**src/rtl/seq_alu_pkg.sv**
```systemverilog
// Shared types for the sequential ALU: opcodes, operand-A source encodings, FSM states.
// The MUL state exists only when SEQ_ALU_MUL_EN is defined.
package seq_alu_pkg;

    typedef enum logic [3:0] {
        OP_PASS = 4'd0,
        OP_ADD  = 4'd1,
        OP_SUB  = 4'd2,
        OP_AND  = 4'd3,
        OP_OR   = 4'd4,
        OP_XOR  = 4'd5,
        OP_NOT  = 4'd6,
        OP_SHL  = 4'd7,
        OP_SHR  = 4'd8,
        OP_MUL  = 4'd9
    } op_e;

    localparam logic [2:0] SEL_PERSIST = 3'b100;
    localparam logic [2:0] SEL_LOAD    = 3'b010;
    localparam logic [2:0] SEL_CLEAR   = 3'b001;

    typedef enum logic [1:0] {
        ST_IDLE = 2'd0,
        ST_EXEC = 2'd1
`ifdef SEQ_ALU_MUL_EN
        ,
        ST_MUL  = 2'd2
`endif
    } state_e;

endpackage

```
**src/rtl/seq_alu_mul.sv**
```systemverilog
// WIDTH-step shift-add multiplier. Operands load on start; one partial product per cycle.
// done is high in the cycle whose closing edge completes the last step; product is valid then.
module seq_alu_mul #(
    parameter int WIDTH = 8
) (
    input  logic                 clk,
    input  logic                 reset,
    input  logic                 start,
    input  logic [WIDTH-1:0]     a,
    input  logic [WIDTH-1:0]     b,
    output logic                 done,
    output logic [2*WIDTH-1:0]   product
);

    localparam int CW = $clog2(WIDTH);

    logic [2*WIDTH-1:0] mcand_q, mcand_d;
    logic [WIDTH-1:0]   mplier_q, mplier_d;
    logic [2*WIDTH-1:0] acc_q, acc_d;
    logic [CW-1:0]      cnt_q, cnt_d;
    logic               running_q, running_d;

    always_comb begin
        mcand_d   = mcand_q;
        mplier_d  = mplier_q;
        acc_d     = acc_q;
        cnt_d     = cnt_q;
        running_d = running_q;
        if (start) begin
            mcand_d   = {{WIDTH{1'b0}}, a};
            mplier_d  = b;
            acc_d     = '0;
            cnt_d     = '0;
            running_d = 1'b1;
        end else if (running_q) begin
            if (mplier_q[0]) begin
                acc_d = acc_q + mcand_q;
            end
            mcand_d  = mcand_q << 1;
            mplier_d = mplier_q >> 1;
            cnt_d    = cnt_q + 1'b1;
            if (cnt_q == CW'(WIDTH - 1)) begin
                running_d = 1'b0;
            end
        end
    end

    // The final step's sum is handed out combinationally so the caller can
    // register it on the same edge that finishes the multiply.
    assign done    = running_q && (cnt_q == CW'(WIDTH - 1));
    assign product = acc_d;

    always_ff @(posedge clk) begin
        if (reset) begin
            mcand_q   <= '0;
            mplier_q  <= '0;
            acc_q     <= '0;
            cnt_q     <= '0;
            running_q <= 1'b0;
        end else begin
            mcand_q   <= mcand_d;
            mplier_q  <= mplier_d;
            acc_q     <= acc_d;
            cnt_q     <= cnt_d;
            running_q <= running_d;
        end
    end

endmodule

```
**src/rtl/seq_alu.sv**
```systemverilog
// Sequential accumulator ALU with start/busy/done handshake and registered flags.
// Define SEQ_ALU_MUL_EN to build the multi-cycle multiplier; otherwise op 9 is illegal.
module seq_alu
    import seq_alu_pkg::*;
#(
    parameter int WIDTH = 8,
    parameter int OPW   = 4
) (
    input  logic             clk,
    input  logic             reset,
    input  logic [2:0]       in_sel,
    input  logic [WIDTH-1:0] num1,
    input  logic [WIDTH-1:0] num2,
    input  logic [OPW-1:0]   op,
    input  logic             start,
    output logic             busy,
    output logic             done,
    output logic [WIDTH-1:0] out,
    output logic             carry,
    output logic             zero,
    output logic             err,
    output logic [1:0]       state_dbg
);

    localparam int SHW = $clog2(WIDTH);

    state_e           state_q, state_d;
    logic [WIDTH-1:0] a_q, a_d;
    logic [WIDTH-1:0] b_q, b_d;
    logic [3:0]       op_q, op_d;
    logic             illegal_q, illegal_d;
    logic [WIDTH-1:0] out_q, out_d;
    logic             carry_q, carry_d;
    logic             zero_q, zero_d;
    logic             err_q, err_d;
    logic             done_q, done_d;

    logic [WIDTH-1:0] a_sel;
    logic             sel_ok;
    logic             op_ok;
    logic [3:0]       op_lo;
    logic [WIDTH-1:0] alu_res;
    logic             alu_c;
    logic [SHW-1:0]   sh;

    always_comb begin
        sel_ok = 1'b1;
        a_sel  = '0;
        case (in_sel)
            SEL_PERSIST: a_sel = out_q;
            SEL_LOAD:    a_sel = num1;
            SEL_CLEAR:   a_sel = '0;
            default:     sel_ok = 1'b0;
        endcase
        op_lo = 4'(op);
`ifdef SEQ_ALU_MUL_EN
        op_ok = (int'(op) <= int'(OP_MUL));
`else
        op_ok = (int'(op) <= int'(OP_SHR));
`endif
    end

    assign sh = b_q[SHW-1:0];

    always_comb begin
        alu_res = a_q;
        alu_c   = 1'b0;
        case (op_q)
            OP_PASS: alu_res = a_q;
            OP_ADD:  {alu_c, alu_res} = {1'b0, a_q} + {1'b0, b_q};
            OP_SUB:  {alu_c, alu_res} = {1'b0, a_q} - {1'b0, b_q};
            OP_AND:  alu_res = a_q & b_q;
            OP_OR:   alu_res = a_q | b_q;
            OP_XOR:  alu_res = a_q ^ b_q;
            OP_NOT:  alu_res = ~a_q;
            // One guard bit past the data catches the last bit shifted out.
            OP_SHL:  {alu_c, alu_res} = {1'b0, a_q} << sh;
            OP_SHR:  {alu_res, alu_c} = {a_q, 1'b0} >> sh;
            default: alu_res = a_q;
        endcase
    end

`ifdef SEQ_ALU_MUL_EN
    logic                 mul_go;
    logic                 mul_done;
    logic [2*WIDTH-1:0]   mul_product;

    assign mul_go = start && (state_q == ST_IDLE) && sel_ok && op_ok && (op_lo == OP_MUL);

    seq_alu_mul #(.WIDTH(WIDTH)) u_mul (
        .clk     (clk),
        .reset   (reset),
        .start   (mul_go),
        .a       (a_sel),
        .b       (num2),
        .done    (mul_done),
        .product (mul_product)
    );
`endif

    always_comb begin
        state_d   = state_q;
        a_d       = a_q;
        b_d       = b_q;
        op_d      = op_q;
        illegal_d = illegal_q;
        out_d     = out_q;
        carry_d   = carry_q;
        zero_d    = zero_q;
        err_d     = err_q;
        done_d    = 1'b0;
        case (state_q)
            ST_IDLE: begin
                if (start) begin
                    a_d       = a_sel;
                    b_d       = num2;
                    op_d      = op_lo;
                    illegal_d = !(sel_ok && op_ok);
                    state_d   = ST_EXEC;
`ifdef SEQ_ALU_MUL_EN
                    if (mul_go) begin
                        state_d = ST_MUL;
                    end
`endif
                end
            end
            ST_EXEC: begin
                done_d  = 1'b1;
                state_d = ST_IDLE;
                if (illegal_q) begin
                    carry_d = 1'b0;
                    err_d   = 1'b1;
                end else begin
                    out_d   = alu_res;
                    carry_d = alu_c;
                    zero_d  = (alu_res == '0);
                    err_d   = 1'b0;
                end
            end
`ifdef SEQ_ALU_MUL_EN
            ST_MUL: begin
                if (mul_done) begin
                    done_d  = 1'b1;
                    state_d = ST_IDLE;
                    out_d   = mul_product[WIDTH-1:0];
                    carry_d = |mul_product[2*WIDTH-1:WIDTH];
                    zero_d  = (mul_product[WIDTH-1:0] == '0);
                    err_d   = 1'b0;
                end
            end
`endif
            default: state_d = ST_IDLE;
        endcase
    end

    always_ff @(posedge clk) begin
        if (reset) begin
            state_q   <= ST_IDLE;
            a_q       <= '0;
            b_q       <= '0;
            op_q      <= '0;
            illegal_q <= 1'b0;
            out_q     <= '0;
            carry_q   <= 1'b0;
            zero_q    <= 1'b1;
            err_q     <= 1'b0;
            done_q    <= 1'b0;
        end else begin
            state_q   <= state_d;
            a_q       <= a_d;
            b_q       <= b_d;
            op_q      <= op_d;
            illegal_q <= illegal_d;
            out_q     <= out_d;
            carry_q   <= carry_d;
            zero_q    <= zero_d;
            err_q     <= err_d;
            done_q    <= done_d;
        end
    end

    assign busy      = (state_q != ST_IDLE);
    assign done      = done_q;
    assign out       = out_q;
    assign carry     = carry_q;
    assign zero      = zero_q;
    assign err       = err_q;
    assign state_dbg = state_q;

endmodule

```
**config.mk**
```make
export PLATFORM = ihp-sg13g2
export DESIGN_NAME = seq_alu
export DESIGN_NICKNAME = d
export VERILOG_FILES = /design/src/rtl/seq_alu_pkg.sv /design/src/rtl/seq_alu_mul.sv /design/src/rtl/seq_alu.sv
export SDC_FILE = /design/constraint.sdc
export NUM_CORES = 1
export LEC_CHECK = 0
export ABC_AREA = 1
export BUFFER_PORTS_ARGS = -buffer_cell sg13g2_buf_2
export CELL_PAD_IN_SITES_DETAIL_PLACEMENT = 0
export CELL_PAD_IN_SITES_GLOBAL_PLACEMENT = 1
export CORE_UTILIZATION = 30
export DETAILED_ROUTE_END_ITERATION = 16
export PLACE_DENSITY_LB_ADDON = 0.1
export SLEW_MARGIN = 5
export SYNTH_ARGS = -nofsm -noshare
export SYNTH_HDL_FRONTEND = slang
export SYNTH_HIERARCHICAL = 1
export SYNTH_SLANG_ARGS = --single-unit
export TNS_END_PERCENT = 20
```
**constraint.sdc**
```tcl
create_clock -name clk -period 1.5 [get_ports clk]
set_clock_uncertainty 0.05 [all_clocks]
set_input_delay 0.3 -clock clk [delete_from_list [all_inputs] [get_ports clk]]
set_output_delay 0.3 -clock clk [all_outputs]
set_load 0.005 [all_outputs]
```
==> reports/results.tsv, run 1 <==
metric	value	unit
status	finished with violations	
failing checks	setup timing	
area leader, netlist	dfrbpq_1	
Synth Instances	463	
CTS tree	built	
Peak Freq	0.626	GHz
post-DP HPWL	12600	um
Root Driver	buf_4	
post-synthesis sequential area ratio	31.2	%
normalized max-slew margin	85.6	%
Setup Viol. Count Final	4	
global route overflow	0	
XOR/XNOR Fraction of Synth Area	1.91	%
Tmin final	1.60	ns
Slew Limit Fails	0	
RSZ-0062 raised after global routing	yes	
R2R cell count	13	
pin count of the biggest net entering global routing	9	
CTS Buffer Depth	2	
Starting Density	31.2	%
Area Growth Syn to Fin	33.9	%
critical path class	reg -> reg	
die height	168	um
Tap Count	0	
total track usage	7.47	%
total power draw	2450	uW
max-fanout violation count	0	
first-pass GRT wire length	23900	um
Area contributors post-synth	dfrbpq_1 31%, nand2_1 11%, o21ai_1 8.7%	
multiplexer share of the synthesized area	0	%
vias per inst	5.22	
Cell Pwr Density	343	nW/um^2
H-Tree Level Count	3	
most frequent cells in the layout	136 x buf_1, 76 x nand2_1, 63 x inv_1, 55 x buf_2, 51 x o21ai_1	
fin worst setup slack	-0.0981	ns
largest family of logic cells by synthesized area	simple AND/OR/NAND/NOR gates	
slew at the pin with the worst max-slew slack	0.361	ns
Detailed Routing Iterations Pass 1	4	
hold_ws	0.188	ns
Num CTS Buffers	9	
Hold/Removal Path Class	in -> reg	
final hold violations	0	
compound-gate portion of the synthesized area	21.1	%
Hold Crit Depth	2	
# clock sinks	34	
flip-flop and latch count after synthesis	34	
antenna-violating nets left	0	
share of cells above drive strength 1	17.2	%
commonest non-fill, non-tap cell in the layout	buf_1	
Clock Latency Late Sink	0.24	ns
crit path DAT	1.66	ns
# hold bufs at CTS	0	
simple-gate portion of the synthesized area	33.0	%
DRT Wirelength	15000	um
leakage	0.630	uW
Residual DRC	0	
synth unique cells	30	
gpl congestion	0.474	
Netlist Area Pre-Place	5330	sq um
vias in the first global route	3787	
Synth Area per Inst	11.5	sq um
WL/cell	21.9	um
CP max FO	7	
# diodes	0	
FP Rows	34	
Final Net Count	709	
yosys warns	3	
Core Footprint	17100	sq um
initial antenna violation count	0	
die area	28300	sq um
fin crit share	107	%
DRT iter0 DRCs	154	
share of Yosys cell area claimed by the top area cell type	31.2	%
number of buffers added on ports	39	
total number of vias	3587	
critical path launch point type	flop	
Worst-path clk slew	0.05	ns
Die W	168	um
Max-Cap Viols	0	
# IOs	41	
Setup crit end kind	flop	
Critical Path RT	1.56	ns
IR drop worst, VDD	5.00	mV
==> path summary, 6_finish.rpt <==
check	start	to	slack, ns
setup / recovery	b_q[0]	zero	-0.1
hold / removal	reset	state_dbg[0]	0.19
setup reg to reg	b_q[0]	zero	-0.1
hold reg to reg	err	err	0.25
==> final cells by class <==
| class | instances | area, sq um |
|---|---|---|
| clock buffer | 9 | 131 |
| clock inverter | 6 | 32.7 |
| fill | 1211 | 9950 |
| inverter | 67 | 383 |
| multi-input combinational | 338 | 3060 |
| sequential | 34 | 1670 |
| tie | 35 | 254 |
| timing repair buffer | 198 | 1610 |
==> worst max-delay path, cell delays in order (launching register included) <==
cell,delay [ns]
dfrbpq_2,0.26
buf_2,0.11
o21ai_1,0.07
buf_1,0.08
nand2_1,0.03
nor2b_1,0.16
nor2_1,0.06
nor3_1,0.12
nand4_1,0.20
nor2_1,0.09
nand3_1,0.08
nor2_1,0.09
nand2_2,0.06
nand2_2,0.03
==> state kept, by name, indices dropped and copies added (netlist names) <==
register,count
a_q,8
b_q,8
out,8
op_q,4
carry,1
done,1
err,1
illegal_q,1
state_dbg,1
zero,1
==> where the power goes <==
| part | internal (uW) | total [uW] | switching, uW |
|---|---|---|---|
| clock network | 232 | 492 | 259 |
| registers | 1290 | 1330 | 37.6 |
| logic | 264 | 625 | 361 |
| total | 1790 | 2450 | 657 |
==> synth_stat cells <==
master and count:
buf_4 8, buf_1 9, xor2_1 2, nor2b_1 5, nand2_1 84, nand2_2 9, nand3b_1 3, nor2_1 42
a21oi_2 1, tielo 1, inv_2 7, and3_1 2, a221oi_1 3, nor4_1 1, nor3_2 1, buf_8 4
nand2b_1 10, o21ai_1 51, xnor2_1 5, tiehi 1, nand4_1 3, nand3_1 35, a22oi_1 19, and2_1 3
buf_2 1, a21oi_1 44, inv_1 60, nor2_2 4, nor3_1 11, dfrbpq_1 34
==> through the flow <==
step                setup TNS (ns)  worst slack, ns  cell area [sq um]  std cells  utilization (%)
floorplan                        0            0.102               5570        496                -
global placement            -0.468           -0.166               6730        657             39.4
detailed placement          -0.510           -0.169               6730        657             39.4
CTS                         -0.310          -0.0946               6990        680             40.9
global route                 -1.16           -0.221               7140        687             41.8
finish                      -0.200          -0.0981               7140        687             41.8
==> routing by layer <==
layer   share of wire, %  track usage, %  routed length, um  up-vias
Metal5                 0               0                  0        -
Metal4               3.0               0                454        0
Metal3                46            12.4               6890       61
Metal2                51            18.1               7670     1570
Metal1                 -               -                  -     1956
==> kinds of logic after synthesis <==
group | count (synthesis)
buffers and inverters | 89
DFF | 34
other | 2
xor gates and xnor gates | 7
AOI/OAI and AO/OA | 118
and+or+nand+nor | 213
==> timing repair <==
item,4_1_cts,5_1_grt
pin swaps,10,22
resized for setup,8,27
setup buffers,8,7
endpoints found under the setup margin,6,9
Power figures use the tool's default switching activity.
==> inputs of run 2 (changes only) <==
--- a/config.mk
+++ b/config.mk
@@ -6,11 +6,12 @@
 export NUM_CORES = 1
 export LEC_CHECK = 0
 export ABC_AREA = 1
-export BUFFER_PORTS_ARGS = -buffer_cell sg13g2_buf_2
 export CELL_PAD_IN_SITES_DETAIL_PLACEMENT = 0
 export CELL_PAD_IN_SITES_GLOBAL_PLACEMENT = 1
 export CORE_UTILIZATION = 30
 export DETAILED_ROUTE_END_ITERATION = 16
+export DONT_BUFFER_PORTS = 1
+export GPL_TIMING_DRIVEN = 0
 export PLACE_DENSITY_LB_ADDON = 0.1
 export SLEW_MARGIN = 5
 export SYNTH_ARGS = -nofsm -noshare
==> reports/results.tsv, run 2 (same netlist as run 1, synthesis figures left out) <==
metric	value	unit	change
Clock Latency Late Sink	0.23	ns	about the same
die area	28300	sq um	unchanged
setup slack, reg-to-reg	-0.12	ns	-0.02 ns
post-route setup TNS	-0.473	ns	-0.273 ns
launching point of the worst reg2reg path	b_q[0]		
final hold violations	0		unchanged
most frequent cells in the layout	71 x nand2_1, 60 x inv_1, 51 x o21ai_1, 39 x buf_1, 38 x a21oi_1		
pin count of the biggest net entering global routing	9		unchanged
Slew Limit Fails	0		unchanged
initial antenna violation count	0		unchanged
Placement Cell Area	5690	sq um	-16%
WL/cell	27.9	um	+28%
Tap Count	0		unchanged
max-fanout violation count	0		unchanged
Cell Pwr Density	373	nW/um^2	+8.8%
gpl congestion	0.473		-0.36%
critical path launch point type	flop		
Detailed Routing Iterations Pass 1	4		unchanged
CP max FO	8		+1
Hold/Removal Path Class	in -> reg		
Area Growth Syn to Fin	21.4	%	
# hold bufs at CTS	0		unchanged
# clock sinks	34		unchanged
vias per inst	5.87		+13%
Tmin final	1.62	ns	+0.0215 ns
min-delay src	num2[0]		
CTS Buffer Depth	2		unchanged
DRT iter0 DRCs	192		+25%
final instance area	6470	sq um	-9.4%
worst r2r dst	out[6]		
first-pass GRT wire length	24100	um	+0.75%
slew at the pin with the worst max-slew slack	0.302	ns	-0.0592 ns
Worst-path clk slew	0.05	ns	about the same
Peak Freq	0.617	GHz	-1.3%
total number of vias	3278		-8.6%
IR drop worst, VDD	6.11	mV	+22%
Setup Viol. Count Final	6		+2
sw frac	27.1	%	+0.20 points
Comb pwr share	24.9	%	-0.7 points
Setup crit end kind	flop		
Num CTS Buffers	9		unchanged
Hold Crit Depth	2		unchanged
fin worst setup slack	-0.120	ns	-0.0215 ns
number of buffers added on ports	0		-100%
status	finished with violations		
CTS tree	built		
Final Net Count	580		-18%
critical path class	reg -> reg		
share of cells above drive strength 1	17.9	%	+0.75 points
Die W	168	um	unchanged
leakage	0.681	uW	+8.1%
post-DP HPWL	12500	um	-0.77%
R2R cell count	16		+3
RSZ-0062 raised after global routing	yes		
commonest non-fill, non-tap cell in the layout	nand2_1		
DRT Wirelength	15600	um	+3.7%
normalized max-slew margin	88.0	%	+2.4 points
# diodes	0		unchanged
total track usage	7.66	%	+0.18 points
pre-CTS setup slack	-0.748	ns	-0.579 ns
Root Driver	buf_4		
Worst Hold Endpoint	b_q[0]		
Internal	1760	uW	-1.7%
fin crit share	108	%	+1.4 points
crit path DAT	1.68	ns	+0.02 ns
Psw	653	uW	-0.65%
FP Rows	34		unchanged
H-Tree Level Count	3		unchanged
Clock power frac	20.3	%	+0.2 points
die height	168	um	unchanged
antenna-violating nets left	0		unchanged
Starting Density	31.2	%	unchanged
vias in the first global route	3402		-10%
failing checks	setup timing		
global route overflow	0		unchanged
Max-Cap Viols	0		unchanged
Residual DRC	0		unchanged
# IOs	41		unchanged
sequential share of power	54.8	%	+0.5 points
Core Footprint	17100	sq um	unchanged
Critical Path RT	1.56	ns	about the same
[run 2: changes by cell type in the layout (fill, tap and decap cells not counted), sizes merged]
cell / change
buf: -129
[run 2: what timing repair did]
item / 4_1_cts / 5_1_grt
setup endpoints to repair: 10 / 19
pin swaps: 22 / 9
resized for setup: 70 / 8
gates cloned: 0 / 0
setup buffers: 29 / 5
[run 2: per-layer routing]
layer | up-vias | routed length (um) | part of all wire, % | track usage (%)
Metal1 | 1700 | - | - | -
Metal2 | 1497 | 8080 | 52 | 18.9
Metal3 | 79 | 6920 | 44 | 12.3
Metal4 | 2 | 559 | 3.6 | 0.193
Metal5 | - | 23 | 0.15 | 0
[run 2: worst max-delay path, stage by stage (launching register included)]
cell and delay, ns:
dfrbpq_2 0.23, buf_16 0.09, nand2_2 0.08, a21oi_2 0.12, nand2_2 0.07, nand3_1 0.08
nand2_1 0.08, nand2_2 0.05, nand2_1 0.07, nand2_2 0.05, nand2_1 0.07, xnor2_1 0.10
nand2_1 0.04, nand3_1 0.12, buf_2 0.11, nand2_2 0.03, o21ai_1 0.04
[run 2: final cells by class]
type | count | area [sq um]
sequential | 34 | 1670
inverter | 67 | 396
clock inverter | 6 | 32.7
timing repair buffer | 48 | 552
multi-input combinational | 338 | 3120
clock buffer | 9 | 131
fill | 1192 | 10600
buffer | 21 | 318
tie | 35 | 254
[run 2: power by group through the flow]
stage | logic (uW) | clock network, uW | registers, uW
2_1_floorplan | 346 | 0 | 1320
3_3_place_gp | 470 | 0 | 1330
3_5_place_dp | 485 | 0 | 1340
4_1_cts | 584 | 514 | 1320
5_1_grt | 668 | 555 | 1330
6_report | 600 | 490 | 1320
[run 2: worst max path at each step]
stage	cells after the start	to	startpoint
after floorplan	14	zero	a_q[1]
after global placement	12	zero	b_q[1]
after detailed placement	16	zero	b_q[1]
after CTS	14	zero	b_q[1]
after global routing	14	zero	b_q[1]
final	16	out[6]	b_q[0]
[run 2: through the flow]
step / hold slack (ns) / cells / util (%) / total power (uW)
final: 0.157 / 558 / 37.9 / 2410
after global routing: 0.132 / 558 / 37.9 / 2550
after CTS: 0.142 / 553 / 37.5 / 2420
after detailed placement: 0.263 / 512 / 33.3 / 1820
after global placement: 0.258 / 496 / 32.6 / 1800
after floorplan: 0.229 / 496 / - / 1670
==> inputs of run 3 (changes only) <==
--- a/config.mk
+++ b/config.mk
@@ -12,7 +12,7 @@
 export DETAILED_ROUTE_END_ITERATION = 16
 export DONT_BUFFER_PORTS = 1
 export GPL_TIMING_DRIVEN = 0
-export PLACE_DENSITY_LB_ADDON = 0.1
+export PLACE_DENSITY = 0.53
 export SLEW_MARGIN = 5
 export SYNTH_ARGS = -nofsm -noshare
 export SYNTH_HDL_FRONTEND = slang
==> reports/results.tsv, run 3 (same netlist as run 1, synthesis figures left out) <==
metric	value	unit	change
RSZ-0062 raised after global routing	yes		
Starting Density	31.2	%	unchanged
failing checks	setup timing		
share of cells above drive strength 1	18.9	%	+0.99 points
antenna-violating nets left	0		unchanged
initial antenna violation count	0		unchanged
final instance area	6890	sq um	+6.4%
CTS tree	built		
Clock power frac	19.6	%	-0.7 points
Worst-path clk slew	0.05	ns	about the same
area of the multi-input gates	3140	sq um	+0.93%
H-Tree Level Count	3		unchanged
post-DP HPWL	12300	um	-2.0%
global route overflow	0		unchanged
Psw	663	uW	+1.5%
Die W	168	um	unchanged
setup slack, reg-to-reg	-0.16	ns	-0.04 ns
Internal	1800	uW	+2.3%
Comb pwr share	26.6	%	+1.7 points
gpl congestion	0.462		-2.2%
sequential share of power	53.7	%	-1.1 points
Sequential cell area	1680	sq um	+0.33%
Placement Cell Area	5690	sq um	unchanged
# IOs	41		unchanged
leakage	0.655	uW	-3.8%
Setup Viol. Count Final	6		unchanged
Tmin final	1.66	ns	+0.0389 ns
die area	28300	sq um	unchanged
pin count of the biggest net entering global routing	9		unchanged
min-delay src	num2[1]		
IR drop worst, VDD	4.61	mV	-25%
launching point of the worst reg2reg path	b_q[1]		
# clock sinks	34		unchanged
WL/cell	26.1	um	-6.5%
# diodes	0		unchanged
normalized max-slew margin	90.4	%	+2.5 points
critical path launch point type	flop		
number of buffers added on ports	0		unchanged
Util after Layout	40.3	%	+2.4 points
crit path DAT	1.71	ns	+0.03 ns
Area Growth Syn to Fin	29.2	%	
Tap Count	0		unchanged
vias in the first global route	3397		-0.15%
Cell Pwr Density	358	nW/um^2	-4.1%
# hold bufs at CTS	0		unchanged
Hold/Removal Path Class	in -> reg		
Final Net Count	630		+8.6%
CP max FO	8		unchanged
die height	168	um	unchanged
total number of vias	3408		+4.0%
fin crit share	111	%	+2.6 points
first-pass GRT wire length	24000	um	-0.57%
Root Driver	buf_4		
dpl cells	512		unchanged
Slew Limit Fails	0		unchanged
Num CTS Buffers	9		unchanged
critical path class	reg -> reg		
WL Metal3	7400	um	+7.0%
Residual DRC	0		unchanged
status	finished with violations		
most frequent cells in the layout	86 x buf_1, 70 x nand2_1, 57 x inv_1, 51 x o21ai_1, 39 x a21oi_1		
Detailed Routing Iterations Pass 1	4		unchanged
DRT Wirelength	15900	um	+1.9%
Hold Crit Depth	2		unchanged
CTS Buffer Depth	2		unchanged
DRT iter0 DRCs	180		-6.3%
worst r2r dst	zero		
total track usage	7.71	%	+0.049 points
Peak Freq	0.603	GHz	-2.3%
R2R cell count	16		unchanged
fin worst setup slack	-0.159	ns	-0.0389 ns
slew at the pin with the worst max-slew slack	0.240	ns	-0.0615 ns
Clock Latency Late Sink	0.23	ns	about the same
final hold violations	0		unchanged
Detail Route Metal4 WL	446	um	-20%
Worst Hold Endpoint	b_q[1]		
Metal2 wire length	8020	um	-0.77%
sw frac	26.9	%	-0.15 points
commonest non-fill, non-tap cell in the layout	buf_1		
Setup crit end kind	flop		
total power draw	2460	uW	+2.1%
Fill cells	1197		+0.42%
FP Rows	34		unchanged
Critical Path RT	1.56	ns	about the same
hold_ws	0.164	ns	+0.00760 ns
non-filler instance count after layout	608		+9.0%
max-fanout violation count	0		unchanged
Core Footprint	17100	sq um	unchanged
vias per inst	5.61		-4.6%
Max-Cap Viols	0		unchanged
==> run 3: cell types whose count changed in the layout (fill, tap and decap cells not counted), sizes merged <==
cell / delta
buf: +50
==> run 3: timing repair <==
| item | CTS | global route |
|---|---|---|
| setup buffers | 36 | 50 |
| pin swaps | 24 | 25 |
| endpoints found under the hold margin | 0 | 0 |
| setup endpoints to repair | 10 | 22 |
| gates resized for setup | 57 | 31 |
==> run 3: layer usage <==
| metal | GRT usage [%] | part of all wire (%) | vias up |
|---|---|---|---|
| Metal3 | 13.1 | 47 | 69 |
| Metal5 | 0 | 0.038 | - |
| Metal1 | - | - | 1801 |
| Metal4 | 0.241 | 2.8 | 2 |
| Metal2 | 18.0 | 51 | 1536 |
==> run 3: how the worst max path moves through the flow <==
stage / start / cells after the start / to
2_1_floorplan: a_q[1] / 14 / zero
3_3_place_gp: op_q[0] / 13 / zero
3_5_place_dp: b_q[0] / 18 / zero
4_1_cts: b_q[0] / 17 / zero
5_1_grt: b_q[0] / 16 / zero
6_report: b_q[1] / 16 / zero
==> run 3: layout make-up <==
type,instances,area share [%]
multi-input cells,338,45.7
flip-flops and latches,34,24.4
repair buffers,98,13.7
inverters,67,5.77
plain buffers,21,4.48
tie cells,35,3.69
clock buffers,9,1.90
clock inverters,6,0.474
==> run 3: power groups by stage <==
stage          Clock (uW)  Sequential, uW  Combinational (uW)
2_1_floorplan           0            1320                 346
3_3_place_gp            0            1330                 474
3_5_place_dp            0            1330                 486
4_1_cts               507            1320                 591
5_1_grt               552            1330                 732
6_report              484            1320                 656
==> run 3: worst max-delay path, stage by stage (launching register included) <==
cell and delay [ns]:
dfrbpq_2 0.20, buf_4 0.09, buf_8 0.09, inv_2 0.04
buf_8 0.08, buf_8 0.08, buf_8 0.08, nand2_1 0.05
o21ai_1 0.05, inv_1 0.06, a22oi_1 0.13, nand4_1 0.15
a21oi_2 0.12, nand3_1 0.11, nor2_2 0.07, nand2_2 0.06
nand2_2 0.03
==> run 3: per-stage QoR <==
| stage | worst slack [ns] | TNS (ns) |
|---|---|---|
| 2_1_floorplan | 0.102 | 0 |
| 3_5_place_dp | -0.690 | -3.52 |
| 6_report | -0.159 | -0.592 |
| 5_1_grt | -0.297 | -1.59 |
| 3_3_place_gp | -0.299 | -0.739 |
| 4_1_cts | -0.139 | -0.638 |
